File: src/rtl/timer_run_if.sv
// Button, TIMER-value and display bundle between the run controller and its neighbours.
// The master side drives mode/buttons/live values; the slave side returns mode2 and display.
interface timer_run_if;
  logic [1:0] mode1;
  logic       btn_ss;
  logic       btn_lap;
  logic [5:0] min_sw;
  logic [5:0] sec_sw;
  logic [3:0] secc_sw;
  logic [1:0] mode2;
  logic [5:0] disp_min;
  logic [5:0] disp_sec;
  logic [3:0] disp_secc;
  logic       lap_active;
  logic       max_reached;

  modport master (
    output mode1, btn_ss, btn_lap, min_sw, sec_sw, secc_sw,
    input  mode2, disp_min, disp_sec, disp_secc, lap_active, max_reached
  );

  modport slave (
    input  mode1, btn_ss, btn_lap, min_sw, sec_sw, secc_sw,
    output mode2, disp_min, disp_sec, disp_secc, lap_active, max_reached
  );
endinterface

File: src/rtl/timer_run_ctrl.sv
// Stopwatch run sequencer: synchronised start/stop and lap/clear buttons drive the
// TIMER mode2 code, a lap-hold display, and an optional auto-stop at 59:59:9.
module timer_run_ctrl #(
  parameter int SYNC_STAGES = 2,
  parameter bit AUTO_STOP   = 1'b1
) (
  input  logic        clk,
  input  logic        reset,
  timer_run_if.slave  bus
);

  localparam logic [1:0] M1_TIMER       = 2'b01;
  localparam logic [1:0] M2_TIMER_G     = 2'b00;
  localparam logic [1:0] M2_TIMER_START = 2'b01;
  localparam logic [1:0] M2_TIMER_STOP  = 2'b10;

  typedef enum logic [1:0] {
    S_IDLE = 2'd0,
    S_RUN  = 2'd1,
    S_LAP  = 2'd2,
    S_STOP = 2'd3
  } state_t;

  state_t state, state_next;

  logic [SYNC_STAGES-1:0] ss_sync, lap_sync;
  logic                   ss_prev, lap_prev;
  logic                   ss_p, lap_p;
  logic                   at_max;
  logic                   set_max;

  logic [1:0] mode2_q;
  logic       lap_active_q;
  logic       max_reached_q;
  logic [5:0] disp_min_q;
  logic [5:0] disp_sec_q;
  logic [3:0] disp_secc_q;

  function automatic logic [1:0] mode2_of(input state_t s);
    case (s)
      S_RUN:   mode2_of = M2_TIMER_START;
      S_LAP:   mode2_of = M2_TIMER_START;
      S_STOP:  mode2_of = M2_TIMER_STOP;
      default: mode2_of = M2_TIMER_G;
    endcase
  endfunction

  // Button synchronisers and rising-edge history
  always_ff @(posedge clk or posedge reset) begin
    if (reset) begin
      ss_sync  <= '0;
      lap_sync <= '0;
      ss_prev  <= 1'b0;
      lap_prev <= 1'b0;
    end else begin
      ss_sync  <= {ss_sync[SYNC_STAGES-2:0], bus.btn_ss};
      lap_sync <= {lap_sync[SYNC_STAGES-2:0], bus.btn_lap};
      ss_prev  <= ss_sync[SYNC_STAGES-1];
      lap_prev <= lap_sync[SYNC_STAGES-1];
    end
  end

  assign ss_p   = ss_sync[SYNC_STAGES-1] & ~ss_prev;
  assign lap_p  = lap_sync[SYNC_STAGES-1] & ~lap_prev;
  assign at_max = (bus.min_sw == 6'd59) && (bus.sec_sw == 6'd59) && (bus.secc_sw == 4'd9);

  // Next state; a start/stop pulse shadows a coincident lap pulse
  always_comb begin
    state_next = state;
    set_max    = 1'b0;
    if (bus.mode1 != M1_TIMER) begin
      state_next = S_IDLE;
    end else if (AUTO_STOP && (state == S_RUN || state == S_LAP) && at_max) begin
      state_next = S_STOP;
      set_max    = 1'b1;
    end else if (ss_p) begin
      case (state)
        S_IDLE:  state_next = S_RUN;
        S_RUN:   state_next = S_STOP;
        S_LAP:   state_next = S_STOP;
        default: state_next = S_RUN;
      endcase
    end else if (lap_p) begin
      case (state)
        S_RUN:   state_next = S_LAP;
        S_LAP:   state_next = S_RUN;
        S_STOP:  state_next = S_IDLE;
        default: state_next = S_IDLE;
      endcase
    end
  end

  // State and registered control outputs
  always_ff @(posedge clk or posedge reset) begin
    if (reset) begin
      state         <= S_IDLE;
      mode2_q       <= M2_TIMER_G;
      lap_active_q  <= 1'b0;
      max_reached_q <= 1'b0;
    end else begin
      state        <= state_next;
      mode2_q      <= mode2_of(state_next);
      lap_active_q <= (state_next == S_LAP);
      if (state_next == S_IDLE)
        max_reached_q <= 1'b0;
      else if (set_max)
        max_reached_q <= 1'b1;
    end
  end

  // Display: live with one-cycle lag except while LAP holds the captured value
  always_ff @(posedge clk or posedge reset) begin
    if (reset) begin
      disp_min_q  <= '0;
      disp_sec_q  <= '0;
      disp_secc_q <= '0;
    end else if (state != S_LAP) begin
      disp_min_q  <= bus.min_sw;
      disp_sec_q  <= bus.sec_sw;
      disp_secc_q <= bus.secc_sw;
    end
  end

  assign bus.mode2       = mode2_q;
  assign bus.lap_active  = lap_active_q;
  assign bus.max_reached = max_reached_q;
  assign bus.disp_min    = disp_min_q;
  assign bus.disp_sec    = disp_sec_q;
  assign bus.disp_secc   = disp_secc_q;

endmodule

File: src/flat_wrapper.sv
// flat-port wrapper written by rule: the top's interface ports become plain ports
module timer_run_ctrl_flat 
#(
  parameter int SYNC_STAGES = 2,
  parameter bit AUTO_STOP   = 1'b1
)
  (clk, reset, bus_mode1, bus_btn_ss, bus_btn_lap, bus_min_sw, bus_sec_sw, bus_secc_sw, bus_mode2, bus_disp_min, bus_disp_sec, bus_disp_secc, bus_lap_active, bus_max_reached);
  timer_run_if bus_i ();
  input  logic clk;
  input  logic reset;
  input wire logic [$bits(bus_i.mode1)-1:0] bus_mode1;
  input wire logic [$bits(bus_i.btn_ss)-1:0] bus_btn_ss;
  input wire logic [$bits(bus_i.btn_lap)-1:0] bus_btn_lap;
  input wire logic [$bits(bus_i.min_sw)-1:0] bus_min_sw;
  input wire logic [$bits(bus_i.sec_sw)-1:0] bus_sec_sw;
  input wire logic [$bits(bus_i.secc_sw)-1:0] bus_secc_sw;
  output wire logic [$bits(bus_i.mode2)-1:0] bus_mode2;
  output wire logic [$bits(bus_i.disp_min)-1:0] bus_disp_min;
  output wire logic [$bits(bus_i.disp_sec)-1:0] bus_disp_sec;
  output wire logic [$bits(bus_i.disp_secc)-1:0] bus_disp_secc;
  output wire logic [$bits(bus_i.lap_active)-1:0] bus_lap_active;
  output wire logic [$bits(bus_i.max_reached)-1:0] bus_max_reached;
  assign bus_i.mode1 = bus_mode1;
  assign bus_i.btn_ss = bus_btn_ss;
  assign bus_i.btn_lap = bus_btn_lap;
  assign bus_i.min_sw = bus_min_sw;
  assign bus_i.sec_sw = bus_sec_sw;
  assign bus_i.secc_sw = bus_secc_sw;
  assign bus_mode2 = bus_i.mode2;
  assign bus_disp_min = bus_i.disp_min;
  assign bus_disp_sec = bus_i.disp_sec;
  assign bus_disp_secc = bus_i.disp_secc;
  assign bus_lap_active = bus_i.lap_active;
  assign bus_max_reached = bus_i.max_reached;
  timer_run_ctrl #(.SYNC_STAGES(SYNC_STAGES), .AUTO_STOP(AUTO_STOP)) u_core (.clk(clk), .reset(reset), .bus(bus_i));
endmodule
File: config.mk
export PLATFORM = ihp-sg13g2
export DESIGN_NAME = timer_run_ctrl_flat
export DESIGN_NICKNAME = d
export VERILOG_FILES = /design/src/rtl/timer_run_if.sv /design/src/rtl/timer_run_ctrl.sv /design/src/flat_wrapper.sv
export SDC_FILE = /design/constraint.sdc
export NUM_CORES = 1
export LEC_CHECK = 0
export BUFFER_PORTS_ARGS = -buffer_cell sg13g2_buf_4
export CAP_MARGIN = 20
export CORE_AREA = 22 22 92 95
export CTS_CLUSTER_SIZE = 6
export DETAILED_ROUTE_END_ITERATION = 7
export DIE_AREA = 0 0 114 117
export PLACE_DENSITY = 0.71
export RECOVER_POWER = 25
export SYNTH_ARGS = -nofsm -noshare
export SYNTH_HDL_FRONTEND = slang
export SYNTH_SLANG_ARGS = --single-unit
File: constraint.sdc
create_clock -name clk -period 1 [get_ports clk]
set_input_delay 0.1 -clock clk [delete_from_list [all_inputs] [get_ports clk]]
set_output_delay 0.1 -clock clk [all_outputs]
set_load 0.02 [all_outputs]
# Word level (Yosys, flattened, before mapping)
# Cells that the tools add are included.
totals:
  reg_bits: 28
  inputBits: 22
  output_inout_bits: 20
  elab_cells: 44
classes:
  eq_ne: 10
  mux: 11
  bitwise: 4
  reduce_logical: 8
ops:
  columns: ["op", "n"]
  rows:
  - ["equality test 6 bit (second input constant)", 2]
  - ["2-to-1 mux 2 bit", 5]
  - ["one-hot mux 2 bit (2 select lines)", 2]
  - ["equality test 2 bit (second input constant)", 3]
  - ["equality test 2 x 1 -> 1 bit (second input constant)", 2]
  - ["equality test 4 bit (second input constant)", 1]
  - ["2-to-1 mux 1 bit", 4]
  - ["OR reduction 2 bit", 2]
  - ["logical AND 1 bit", 3]
  - ["AND 1 bit", 2]
  - ["zero test 2 bit", 1]
  - ["!= test 2 x 1 -> 1 bit (second input constant)", 1]
  - ["!= test 2 bit (second input constant)", 1]
  - ["NOT 1 bit", 2]
  - ["nonzero test 2 bit", 1]
  - ["logical OR 1 bit", 1]

# Longest topological paths before layout
# Gate-level depths: netlist (run 1).
logic_depth:
  depth_word: 9
  depth_mapped: 5
  mapped_depth_nobuf: 5

# Worst setup path after synthesis (run 1)
# Ideal clock, no wire load.
synth_path:
  path_kind: "flip-flop to flip-flop"
  start: "register u_core.state[1]"
  end: "register u_core.disp_min_q[0], in the netlist u_core.bus.disp_min[0]"
  setup_time_ps: 122
  arrival_time_ps: 793
  required_ps: 878
  path_slack_ps: 85
  stages_incl_launch_ff: 5
  n_path_buf: 2
  period_less_slack_ps: 915
  path_cell_list: "dfrbpq_1 > nor2b_1 > buf_2 > buf_2 > mux2_1"
synth_via:
  elab_chain_cells: 1
synth_lines:
  columns: ["item", "line", "text"]
  rows:
  - ["from (decl)", "timer_run_ctrl.sv:24", "state_t state, state_next;"]
  - ["from (signal assigned)", "timer_run_ctrl.sv:101", "state <= state_next;"]
  - ["!= test 2 bit", "timer_run_ctrl.sv:117", "end else if (state != S_LAP) begin"]
  - ["to (signal assigned)", "timer_run_ctrl.sv:118", "disp_min_q <= bus.min_sw;"]
  - ["to (decl)", "timer_run_ctrl.sv:35", "logic [5:0] disp_min_q;"]
# No other way between the ends.
# A chain may end at the register's enable or synchronous reset.

# Worst setup path in the final report (run 1)
layout_path:
  start: "register u_core.state[1]"
  end: "register u_core.mode2_q[1], in the netlist u_core.bus.mode2[1]"
layout_via:
  elab_chain_cells: 9
  elab_cells_between_ends: 16
  cone_classes: "eq/ne (5); mux (7); reduce/logical (4)"
layout_lines:
  columns: ["item", "line", "text"]
  rows:
  - ["equality test 2 bit or equality test 2 x 1 -> 1 bit (tied branches)", "timer_run_ctrl.sv:73, timer_run_ctrl.sv:77, timer_run_ctrl.sv:84", null]
  - ["one-hot mux 2 bit (2 select lines) or OR reduction 2 bit (tied branches)", null, null]
  - ["2-to-1 mux 2 bit (on tied branches)", "timer_run_ctrl.sv:83, timer_run_ctrl.sv:77", null]
  - ["2-to-1 mux 2 bit", "timer_run_ctrl.sv:76", "end else if (ss_p) begin"]
  - ["2-to-1 mux 2 bit (*)", "timer_run_ctrl.sv:73", "end else if (AUTO_STOP && (state == S_RUN || state == S_LAP) && at_max) begin"]
  - ["2-to-1 mux 2 bit (*)", "timer_run_ctrl.sv:71", "if (bus.mode1 != M1_TIMER) begin"]
  - ["equality test 2 x 1 -> 1 bit or equality test 2 bit (tied branches)", "timer_run_ctrl.sv:40", "case (s)"]
  - ["OR reduction 2 bit (no line)", null, null]
  - ["one-hot mux 2 bit (2 select lines) (*)", "timer_run_ctrl.sv:40", null]
  - ["to (signal assigned)", "timer_run_ctrl.sv:102", "mode2_q <= mode2_of(state_next);"]
  - ["to (decl)", "timer_run_ctrl.sv:32", "logic [1:0] mode2_q;"]
# Every way passes the cells marked *; elsewhere a longest branch is shown, timed or not.

==> flow_summary_export.csv, run 1 <==
group,metric,value,unit
routing,dr.first_iter.drc_count,53,
floorplanning,floorplan.tapcells,0,
routing,wl_metal4,67,µm
routing,detailroute.via_count,813,
yosys,synth_warnings,1,
global_routing,grt-ovfl-total,0,
yosys,synth_compound_gate_area_share,3.92,%
global_routing,global_route.usage.total,4.34,%
yosys,dominant_combinational_cell_family_by_area_after_synthesis,"multiplexers",
layout,post_route_cells_drive_above_1_share,35.9,%
timing,drv_slew,0,
routing,detail_route.vias_per_cell,5.61,
setup_path,cp_data_required_time,1.07,ns
timing,timing_hold_violations_final,0,
timing,fin_skew,0.00300,ns
timing,headroom_to_the_max_slew_limit,90.8,%
power_and_ir_drop,swShare,14.6,%
clock_tree,cts_tree,"done",
min_path,worst_hold_path.num_cells,2,
floorplanning,placement_rows,19,
placement,portBuffers,41,
yosys,synth.avg_cell_area,23.7,µm²
timing,timing_worst_slew_pin_value,0.231,ns
clock_tree,insertion_delay,0.19,ns
clock_tree,clockRootBuffer,"buf_4",
clock_tree,worst_setup_hold_path_clk_slew,0.05,ns
routing,detail_route.wirelength,3.95,mm
outcome,run_status,"completed",
timing,final_report_setup_violation_count,0,
timing,setup-tns-final,0,ns
min_path,min_from,"bus_min_sw[4]",
layout,antenna_cells_inserted,0,
clock_tree,clockBufferDepth,2,
global_routing,grt_antenna_before_repair,0,
global_routing,grt_pass1_wl,5.98,mm
yosys,synth_cell_type_count,21,
power_and_ir_drop,power.ir.vdd_worst,5.23,mV
min_path,min-delay-path-class,"in2reg",
setup_path,reg2reg_depth,5,
timing,period_share,95.2,%
placement,post-place-ws,0.0157,ns
routing,postRouteAntennaNets,0,
timing,fanout_violations,0,
setup_path,crit_type,"reg2reg",
clock_tree,htree_num_levels,2,
min_path,min_to,"u_core.bus.disp_min[4]",
yosys,synthTopCellsByArea,"dfrbpq_1 (66%), mux2_1 (13%), a21oi_1 (2.2%)",
power_and_ir_drop,power_density,746,mW/mm²
setup_path,crit_fanout,6,
routing,first_pass_iters,4,
yosys,yosys-mux-area-fraction,14.0,%
floorplanning,initial_core_util,41.7,%
setup_path,worst_setup_path_end_kind,"flip-flop",
global_routing,first_global_vias,914,
timing,timing.fmax,1.05,GHz
power_and_ir_drop,intPower,1.82,mW
power_and_ir_drop,seqPwrFrac,72.4,%
power_and_ir_drop,power_frac_comb,8.7,%
floorplanning,die_area,0.0133,mm²
floorplanning,die_y,117,µm
setup_path,start_kind,"flip-flop",
routing,drcViolationCount,0,
yosys,netlist_area,0.00208,mm²
yosys,netlist.top_cell.by_area,"dfrbpq_1",
floorplanning,total_core_area,0.00500,mm²
setup_path,rr_startpoint,"u_core.state[1]",
layout,area_growth_syn_to_layout,37.5,%
clock_tree,cts_sink_cnt,28,
power_and_ir_drop,clockPowerShare,18.8,%
placement,place_congestion,0.539,
timing,post-route-min-period,0.952,ns
yosys,synth-xor-area-share,1.39,%
floorplanning,die_w,114,µm
placement,dp_hpwl,3.27,mm
clock_tree,cts_buffers,5,
floorplanning,io_pins,42,
yosys,synthesis.nets,110,
layout,nNetsFinal,169,
yosys,synth-seq-area-share,65.9,%
timing,grt_setup_unrepaired,"false",
setup_path,critical_path.reg2reg.endpoint,"u_core.bus.mode2[1]",
yosys,synth_top_cell_area_share,65.9,%
setup_path,worstPathArrival,1.02,ns
routing,route.layer.metal2.wl,2.05,mm
timing,postLayoutSetupSlackWorst,0.0480,ns
power_and_ir_drop,cellLeakagePower,158,nW
yosys,synth_seq_cells,28,
yosys,post_synth_and_or_nand_nor_area_fraction,12.4,%
job,drv_cap,0,
routing,wl_per_cell,27.2,µm
yosys,synth_cells,88,
routing,detailroute.wirelength.metal3,1.83,mm
setup_path,r2r_setup_slack,0.05,ns
global_routing,grt_start_max_net_pins,9,
power_and_ir_drop,p_switching,312,µW
-- stage by stage --
stage	cells	util [%]	area (µm²)	hold WS (ns)	power (mW)
floorplan	88	-	2080	0.132	1.63
global placement	138	55.0	2750	0.184	1.75
detailed placement	138	55.0	2750	0.185	1.75
CTS	145	57.1	2860	0.0915	2.15
global route	145	57.3	2860	0.0812	2.20
finish	145	57.3	2860	0.0992	2.14
-- routing by layer --
metal | global-route usage [%] | part of all wire [%]
Metal2 | 10.2 | 52
Metal3 | 7.44 | 46
Metal4 | 0 | 1.7
Metal5 | 0 | 0
-- layout by cell type (no fill, tap or decap), types with 2 or more instances in the layout --
cell and instances:
o21ai_1 4, inv_1 6, nand3b_1 2, buf_1 8, a21oi_1 5, and2_1 2
dlygate4sd3_1 2, mux2_1 15, nand2b_1 4, nand2_1 3, dfrbpq_1 28, dlygate4sd2_1 2
buf_4 45, nand4_1 2, nor2b_2 2, and4_1 2, buf_2 2, nor2_1 3
-- power groups by stage --
stage	Sequential (mW)	Clock, mW	Combinational (mW)
floorplan	1.58	0	0.0529
global placement	1.56	0	0.182
detailed placement	1.57	0	0.185
CTS	1.55	0.415	0.191
global route	1.55	0.448	0.201
finish	1.55	0.402	0.187
-- cell usage after synthesis --
cell type and count:
dfrbpq_1 28, mux2_1 15, inv_1 6, a21oi_1 5, nand2b_1 4, o21ai_1 4, nand2_1 3, nor2_1 3
nor2b_1 3, and2_1 2, and4_1 2, buf_2 2, nand3b_1 2, nand4_1 2, and4_2 1, mux2_2 1
nand3_1 1, nor4_2 1, or2_1 1, xnor2_1 1, xor2_1 1
-- area by class of cell --
type                    count  area [µm²]
clock buffers               5        72.6
fillers                   248        2140
inverters                   6        32.7
multi-input cells          52         668
flip-flops and latches     28        1370
repair buffers             54         719
-- worst max-delay path, stage by stage (launching register included) --
cell	delay, ns
dfrbpq_1	0.26
nand3b_1	0.11
mux2_1	0.14
and2_1	0.11
nand3b_1	0.11
a21oi_1	0.08
-- cell families (layout without fill, tap and decap cells) --
| kind of cell | after synthesis | in the layout |
|---|---|---|
| muxes | 16 | 16 |
| DFF | 28 | 28 |
| and+or+nand+nor | 25 | 25 |
| AOI/OAI and AO/OA | 9 | 9 |
| buffers and inverters | 8 | 65 |
| xor gates and xnor gates | 2 | 2 |
-- worst max-delay path by stage --
stage	start	cells after the start	end	slack, ns
global placement	bus_sec_sw[3]	7	u_core.bus.max_reached	0.03
floorplan	u_core.state[1]	4	u_core.bus.disp_min[0]	0.09
CTS	u_core.state[1]	3	u_core.bus.disp_secc[0]	0.04
finish	u_core.state[1]	5	u_core.bus.mode2[1]	0.05
detailed placement	bus_sec_sw[3]	7	u_core.bus.max_reached	0.02
global route	u_core.state[1]	5	u_core.bus.mode2[1]	0.006
-- registers in the layout (all words and copies together), names as in the netlist --
signal	count
u_core.lap_sync	2
u_core.bus.disp_sec	6
u_core.ss_prev	1
u_core.bus.mode2	2
u_core.bus.disp_secc	4
u_core.state	2
u_core.bus.disp_min	6
u_core.ss_sync	2
u_core.bus.lap_active	1
u_core.lap_prev	1
u_core.bus.max_reached	1
-- timing repair --
action                     4_1_cts  5_1_grt
setup buffers                    0        0
hold buffers                     2        0
resized for setup                0        3
hold endpoints to repair         2        0
setup endpoints to repair        0       12
(Power assumes the default switching activity.)
==> inputs of run 2 (changes only) <==
--- a/config.mk
+++ b/config.mk
@@ -12,7 +12,6 @@
 export DETAILED_ROUTE_END_ITERATION = 7
 export DIE_AREA = 0 0 114 117
 export PLACE_DENSITY = 0.71
-export RECOVER_POWER = 25
 export SYNTH_ARGS = -nofsm -noshare
 export SYNTH_HDL_FRONTEND = slang
 export SYNTH_SLANG_ARGS = --single-unit
==> run 2 against run 1 <==
Compared with the run above: combinational power about the same; critical path depth stayed put; clock-buffer cell count is the same; fmax up 0.57%; non-clock buffer count unchanged; hold slack worse by 0.0016 ns; worst setup slack improved by 0.0054 ns; highest routed layer unchanged.
==> flow_summary_export.csv, run 2 (synthesized netlist as in run 1, its figures left out) <==
group,metric,value,unit
timing,timing_worst_slew_pin_value,0.231,ns
timing,fanout_violations,0,
routing,detail_route.vias_per_cell,5.59,
layout,antenna_cells_inserted,0,
power_and_ir_drop,clockPowerShare,18.8,%
global_routing,first_global_vias,914,
job,drv_cap,0,
floorplanning,die_y,117,µm
layout,final.fill_count,249,
clock_tree,cts_sink_cnt,28,
clock_tree,clockBufferDepth,2,
layout,layout.cells.most_common_list,"buf_4 (47), dfrbpq_1 (28), mux2_1 (15), buf_1 (7), inv_1 (6)",
power_and_ir_drop,swShare,14.5,%
layout,layout_commonest_cell,"buf_4",
layout,stdcell_count,145,
timing,fin_skew,0.00277,ns
global_routing,grt_antenna_before_repair,0,
timing,post-route-min-period,0.947,ns
clock_tree,cts_tree,"done",
global_routing,groute.layer.metal2.usage,10.2,%
global_routing,global_route.usage.metal3,7.44,%
placement,place_congestion,0.539,
setup_path,crit_type,"reg2reg",
timing,setup-tns-final,0,ns
routing,postRouteAntennaNets,0,
power_and_ir_drop,power.ir.vdd_worst,5.24,mV
setup_path,cp.buffers_inverters,0,
setup_path,start_kind,"flip-flop",
timing,timing_hold_violations_final,0,
routing,drcViolationCount,0,
power_and_ir_drop,seqPwrFrac,72.5,%
setup_path,worst_path_max_delay_cell,"dfrbpq_1",
power_and_ir_drop,cellLeakagePower,158,nW
routing,detail_route.wirelength,3.94,mm
min_path,min-delay-path-class,"in2reg",
setup_path,path_delay_family,"simple AND/OR/NAND/NOR gates",
clock_tree,worst_setup_hold_path_clk_slew,0.05,ns
placement,portBuffers,41,
routing,first_pass_iters,4,
timing,drv_slew,0,
layout,sequential_cell_area,0.00137,mm²
layout,combined_area_of_the_multi_input_logic_cells,668,µm²
setup_path,critical_path.cell_chain,"nand3b_1, mux2_1, and2_1, nand3b_1, a21oi_1",
outcome,run_status,"completed",
timing,grt_setup_unrepaired,"false",
power_and_ir_drop,power_density,746,mW/mm²
global_routing,grt_busiest_layer,"Metal2",
global_routing,grt_pass1_wl,5.98,mm
global_routing,grt_use_metal4,0,%
floorplanning,die_w,114,µm
global_routing,grt-ovfl-total,0,
layout,nNetsFinal,169,
power_and_ir_drop,p_switching,310,µW
setup_path,cp_data_required_time,1.07,ns
floorplanning,die_area,0.0133,mm²
timing,headroom_to_the_max_slew_limit,90.8,%
setup_path,crit_fanout,6,
setup_path,worstPathArrival,1.02,ns
floorplanning,initial_core_util,41.7,%
setup_path,crit_top_cell,"nand3b_1",
layout,post_route_cells_drive_above_1_share,37.9,%
clock_tree,htree_num_levels,2,
timing,timing.fmax,1.06,GHz
setup_path,crit_path_max_incr_delay,0.27,ns
timing,final_report_setup_violation_count,0,
timing,period_share,94.7,%
routing,detailroute.via_count,811,
setup_path,worst_setup_path_end_kind,"flip-flop",
routing,dr.first_iter.drc_count,54,
floorplanning,placement_rows,19,
floorplanning,io_pins,42,
layout,area_growth_syn_to_layout,37.5,%
placement,dp_hpwl,3.27,mm
placement,post-place-cells,138,
routing,wl_per_cell,27.2,µm
power_and_ir_drop,intPower,1.83,mW
clock_tree,cts_buffers,5,
global_routing,grt_start_max_net_pins,9,
floorplanning,total_core_area,0.00500,mm²
clock_tree,insertion_delay,0.20,ns
power_and_ir_drop,power_frac_comb,8.8,%
floorplanning,floorplan.tapcells,0,
clock_tree,clockRootBuffer,"buf_4",
global_routing,global_route.usage.total,4.34,%
==> run 2: changes by cell type in the layout (fill, tap and decap cells not counted), sizes merged <==
| cell | before | now |
|---|---|---|
| buf | 55 | 57 |
| dlygate4sd2 | 2 | 0 |
==> run 2: area by class of cell <==
type	instances	area share [%]
sequential	28	47.9
timing repair buffer	54	25.1
multi-input combinational	52	23.3
clock buffer	5	2.53
inverter	6	1.14
==> run 2: through the flow <==
| step | hold WS [ns] | power, mW | utilization [%] | setup WS [ns] | area, µm² |
|---|---|---|---|---|---|
| floorplan | 0.132 | 1.63 | - | 0.0850 | 2080 |
| detailed placement | 0.185 | 1.75 | 55.0 | 0.0157 | 2750 |
| finish | 0.0975 | 2.14 | 57.3 | 0.0535 | 2860 |
| CTS | 0.0915 | 2.15 | 57.1 | 0.0373 | 2860 |
| global route | 0.0812 | 2.20 | 57.3 | 0.00640 | 2860 |
| global placement | 0.184 | 1.75 | 55.0 | 0.0258 | 2750 |
==> run 2: power groups by stage <==
stage,Clock [mW],Combinational (mW),Sequential [mW]
after detailed placement,0,0.185,1.57
after CTS,0.415,0.191,1.55
after global placement,0,0.182,1.56
after global routing,0.448,0.202,1.55
final,0.401,0.188,1.55
after floorplan,0,0.0529,1.58
==> run 2: per-layer routing <==
layer	share of wire (%)	vias up	wire length, µm
Metal2	52	353	2040
Metal5	0	-	0
Metal1	-	438	-
Metal3	46	20	1810
Metal4	2.4	0	94
==> run 2: worst paths after layout <==
| path | endpoint | cells past startpoint | startpoint | slack, ns |
|---|---|---|---|---|
| min in group asynchronous | u_core.bus.disp_sec[4] | 2 | reset | 0.16 |
| max in group asynchronous | u_core.bus.disp_secc[2] | 4 | reset | 0.49 |
| setup / recovery | u_core.bus.mode2[1] | 5 | u_core.state[1] | 0.05 |
| hold reg to reg | u_core.lap_sync[1] | 0 | u_core.lap_sync[0] | 0.20 |
| hold / removal | u_core.bus.disp_min[4] | 2 | bus_min_sw[4] | 0.1 |
| setup reg to reg | u_core.bus.mode2[1] | 5 | u_core.state[1] | 0.05 |
==> run 2: what timing repair did <==
| action | CTS | global route |
|---|---|---|
| setup buffers | 0 | 0 |
| hold endpoints to repair | 2 | 0 |
| resized for setup | 0 | 3 |
| hold buffers | 2 | 0 |
| setup endpoints to repair | 0 | 12 |
==> inputs of run 3 (changes only) <==
--- a/config.mk
+++ b/config.mk
@@ -12,6 +12,7 @@
 export DETAILED_ROUTE_END_ITERATION = 7
 export DIE_AREA = 0 0 114 117
 export PLACE_DENSITY = 0.71
+export REMOVE_ABC_BUFFERS = 1
 export SYNTH_ARGS = -nofsm -noshare
 export SYNTH_HDL_FRONTEND = slang
 export SYNTH_SLANG_ARGS = --single-unit
==> run 3 against run 2 <==
Compared with the run above: clock skew about the same; first-iteration DRC count increased by 7.4%; clock-buffer cell count unchanged; final area about the same; via count decreased by 2.3%; global-route usage about the same; register-to-register slack improved by 0.04 ns; flip-flop and latch count unchanged; clock power about the same; fmax increased by 4.9%; critical endpoint unchanged; largest power group unchanged.
==> flow_summary_export.csv, run 3 (synthesized netlist as in run 1, its figures left out) <==
group,metric,value,unit
routing,drcViolationCount,0,
clock_tree,clockRootBuffer,"buf_4",
clock_tree,worst_setup_hold_path_clk_slew,0.05,ns
min_path,min_from,"bus_secc_sw[2]",
floorplanning,placement_rows,19,
timing,final_report_setup_violation_count,0,
routing,postRouteAntennaNets,0,
routing,detail_route.vias_per_cell,5.50,
timing,timing_worst_slew_pin_value,0.237,ns
layout,layout.cells.most_common_list,"buf_4 (47), dfrbpq_1 (27), mux2_1 (15), inv_1 (6), buf_1 (6)",
placement,place_area,0.00276,mm²
floorplanning,initial_core_util,41.7,%
power_and_ir_drop,intPower,1.83,mW
routing,detail_route.wirelength,4.02,mm
power_and_ir_drop,cellLeakagePower,156,nW
floorplanning,die_y,117,µm
setup_path,worst_setup_path_end_kind,"flip-flop",
placement,post-place-cells,137,
power_and_ir_drop,clockPowerShare,18.7,%
setup_path,cp_data_required_time,1.07,ns
timing,setup-tns-final,0,ns
clock_tree,clockBufferDepth,2,
outcome,run_status,"completed",
power_and_ir_drop,seqPwrFrac,72.3,%
power_and_ir_drop,power_frac_comb,9.0,%
clock_tree,insertion_delay,0.19,ns
timing,timing_hold_violations_final,0,
floorplanning,floorplan.tapcells,0,
floorplanning,die_w,114,µm
floorplanning,total_core_area,0.00500,mm²
min_path,min-delay-path-class,"in2reg",
setup_path,crit_start,"u_core.state[1]",
routing,detailroute.via_count,792,
routing,route.layer.metal2.wl,2.37,mm
timing,drv_slew,0,
floorplanning,die_area,0.0133,mm²
power_and_ir_drop,p_switching,310,µW
timing,fin_skew,0.00263,ns
placement,dp_hpwl,3.44,mm
global_routing,global_route.usage.total,4.39,%
layout,post_route_cells_drive_above_1_share,37.5,%
clock_tree,htree_num_levels,2,
global_routing,grt-ovfl-total,0,
setup_path,crit_fanout,6,
layout,stdcell_count,144,
layout,area_growth_syn_to_layout,37.6,%
global_routing,first_global_vias,894,
timing,grt_setup_unrepaired,"false",
layout,layout_commonest_cell,"buf_4",
layout,nNetsFinal,168,
placement,place_congestion,0.537,
routing,wl_per_cell,27.9,µm
timing,fanout_violations,0,
timing,headroom_to_the_max_slew_limit,90.6,%
power_and_ir_drop,power.ir.vdd_worst,3.98,mV
job,drv_cap,0,
global_routing,grt_pass1_wl,6.10,mm
setup_path,crit_type,"reg2reg",
clock_tree,cts_sink_cnt,28,
layout,finalInstanceArea,0.00287,mm²
power_and_ir_drop,swShare,14.5,%
setup_path,worstPathArrival,0.97,ns
setup_path,start_kind,"flip-flop",
clock_tree,cts_buffers,5,
global_routing,grt_antenna_before_repair,0,
timing,hold_ws,0.0986,ns
routing,detailroute.wirelength.metal3,1.65,mm
clock_tree,cts_tree,"done",
setup_path,rr_startpoint,"u_core.state[1]",
routing,dr.first_iter.drc_count,58,
placement,portBuffers,41,
timing,post-route-min-period,0.903,ns
routing,first_pass_iters,4,
layout,antenna_cells_inserted,0,
power_and_ir_drop,power_density,747,mW/mm²
timing,timing.fmax,1.11,GHz
floorplanning,io_pins,42,
layout,final_core_utilization,57.4,%
layout,final.fill_count,256,
global_routing,grt_start_max_net_pins,9,
routing,wl_metal4,5,µm
timing,period_share,90.3,%
-- run 3: changes by cell type in the layout (fill, tap and decap cells not counted) --
| cell | previous run | this run |
|---|---|---|
| buf_2 | 3 | 2 |
| nor2b_1 | 1 | 3 |
| nor2b_2 | 2 | 0 |
| dfrbpq_1 | 28 | 27 |
| buf_1 | 7 | 6 |
| buf_8 | 0 | 1 |
| dfrbpq_2 | 0 | 1 |
-- run 3: repair_timing --
action	4_1_cts	5_1_grt
setup endpoints to repair	0	4
hold buffers	2	0
hold endpoints to repair	2	0
setup buffers	0	0
resized for setup	0	1
-- run 3: area by class of cell --
class / instances / area [µm²] / area share [%]
inverter: 6 / 32.7 / 1.14
timing repair buffer: 53 / 728 / 25.4
clock buffer: 5 / 72.6 / 2.53
multi-input combinational: 52 / 660 / 23.0
sequential: 28 / 1370 / 47.9
-- run 3: path summary, 6_finish.rpt --
path                                           end  cells past startpoint  slack (ns)
setup / recovery               u_core.bus.mode2[1]                      5         0.1
hold / removal             u_core.bus.disp_secc[2]                      2         0.1
setup reg to reg               u_core.bus.mode2[1]                      5         0.1
hold reg to reg                 u_core.lap_sync[1]                      0        0.20
max in group asynchronous   u_core.bus.disp_sec[1]                      3        0.46
min in group asynchronous   u_core.bus.disp_sec[4]                      2        0.24
-- run 3: power groups by stage --
stage / registers, mW / clock network, mW / logic (mW)
after floorplan: 1.58 / 0 / 0.0528
after global placement: 1.56 / 0 / 0.186
after detailed placement: 1.57 / 0 / 0.190
after CTS: 1.55 / 0.417 / 0.195
after global routing: 1.55 / 0.445 / 0.207
final: 1.55 / 0.400 / 0.192
-- run 3: worst max-delay path, cell delays in order (launching register included) --
cell	delay (ns)
dfrbpq_2	0.23
nand3b_1	0.09
mux2_1	0.14
and2_1	0.11
nand3b_1	0.12
a21oi_1	0.09
-- run 3: layer usage --
metal / global-route usage [%] / vias to the layer above / part of all wire [%]
Metal5: 0 / - / 0
Metal2: 11.3 / 350 / 59
Metal1: - / 440 / -
Metal4: 0 / 0 / 0.12
Metal3: 6.71 / 2 / 41
-- run 3: metrics by stage --
step                      power [mW]  setup slack (ns)
final                           2.14            0.0972
after global routing            2.20           0.00895
after CTS                       2.16            0.0391
after floorplan                 1.63            -0.215
after global placement          1.75            0.0130
after detailed placement        1.76           0.00718
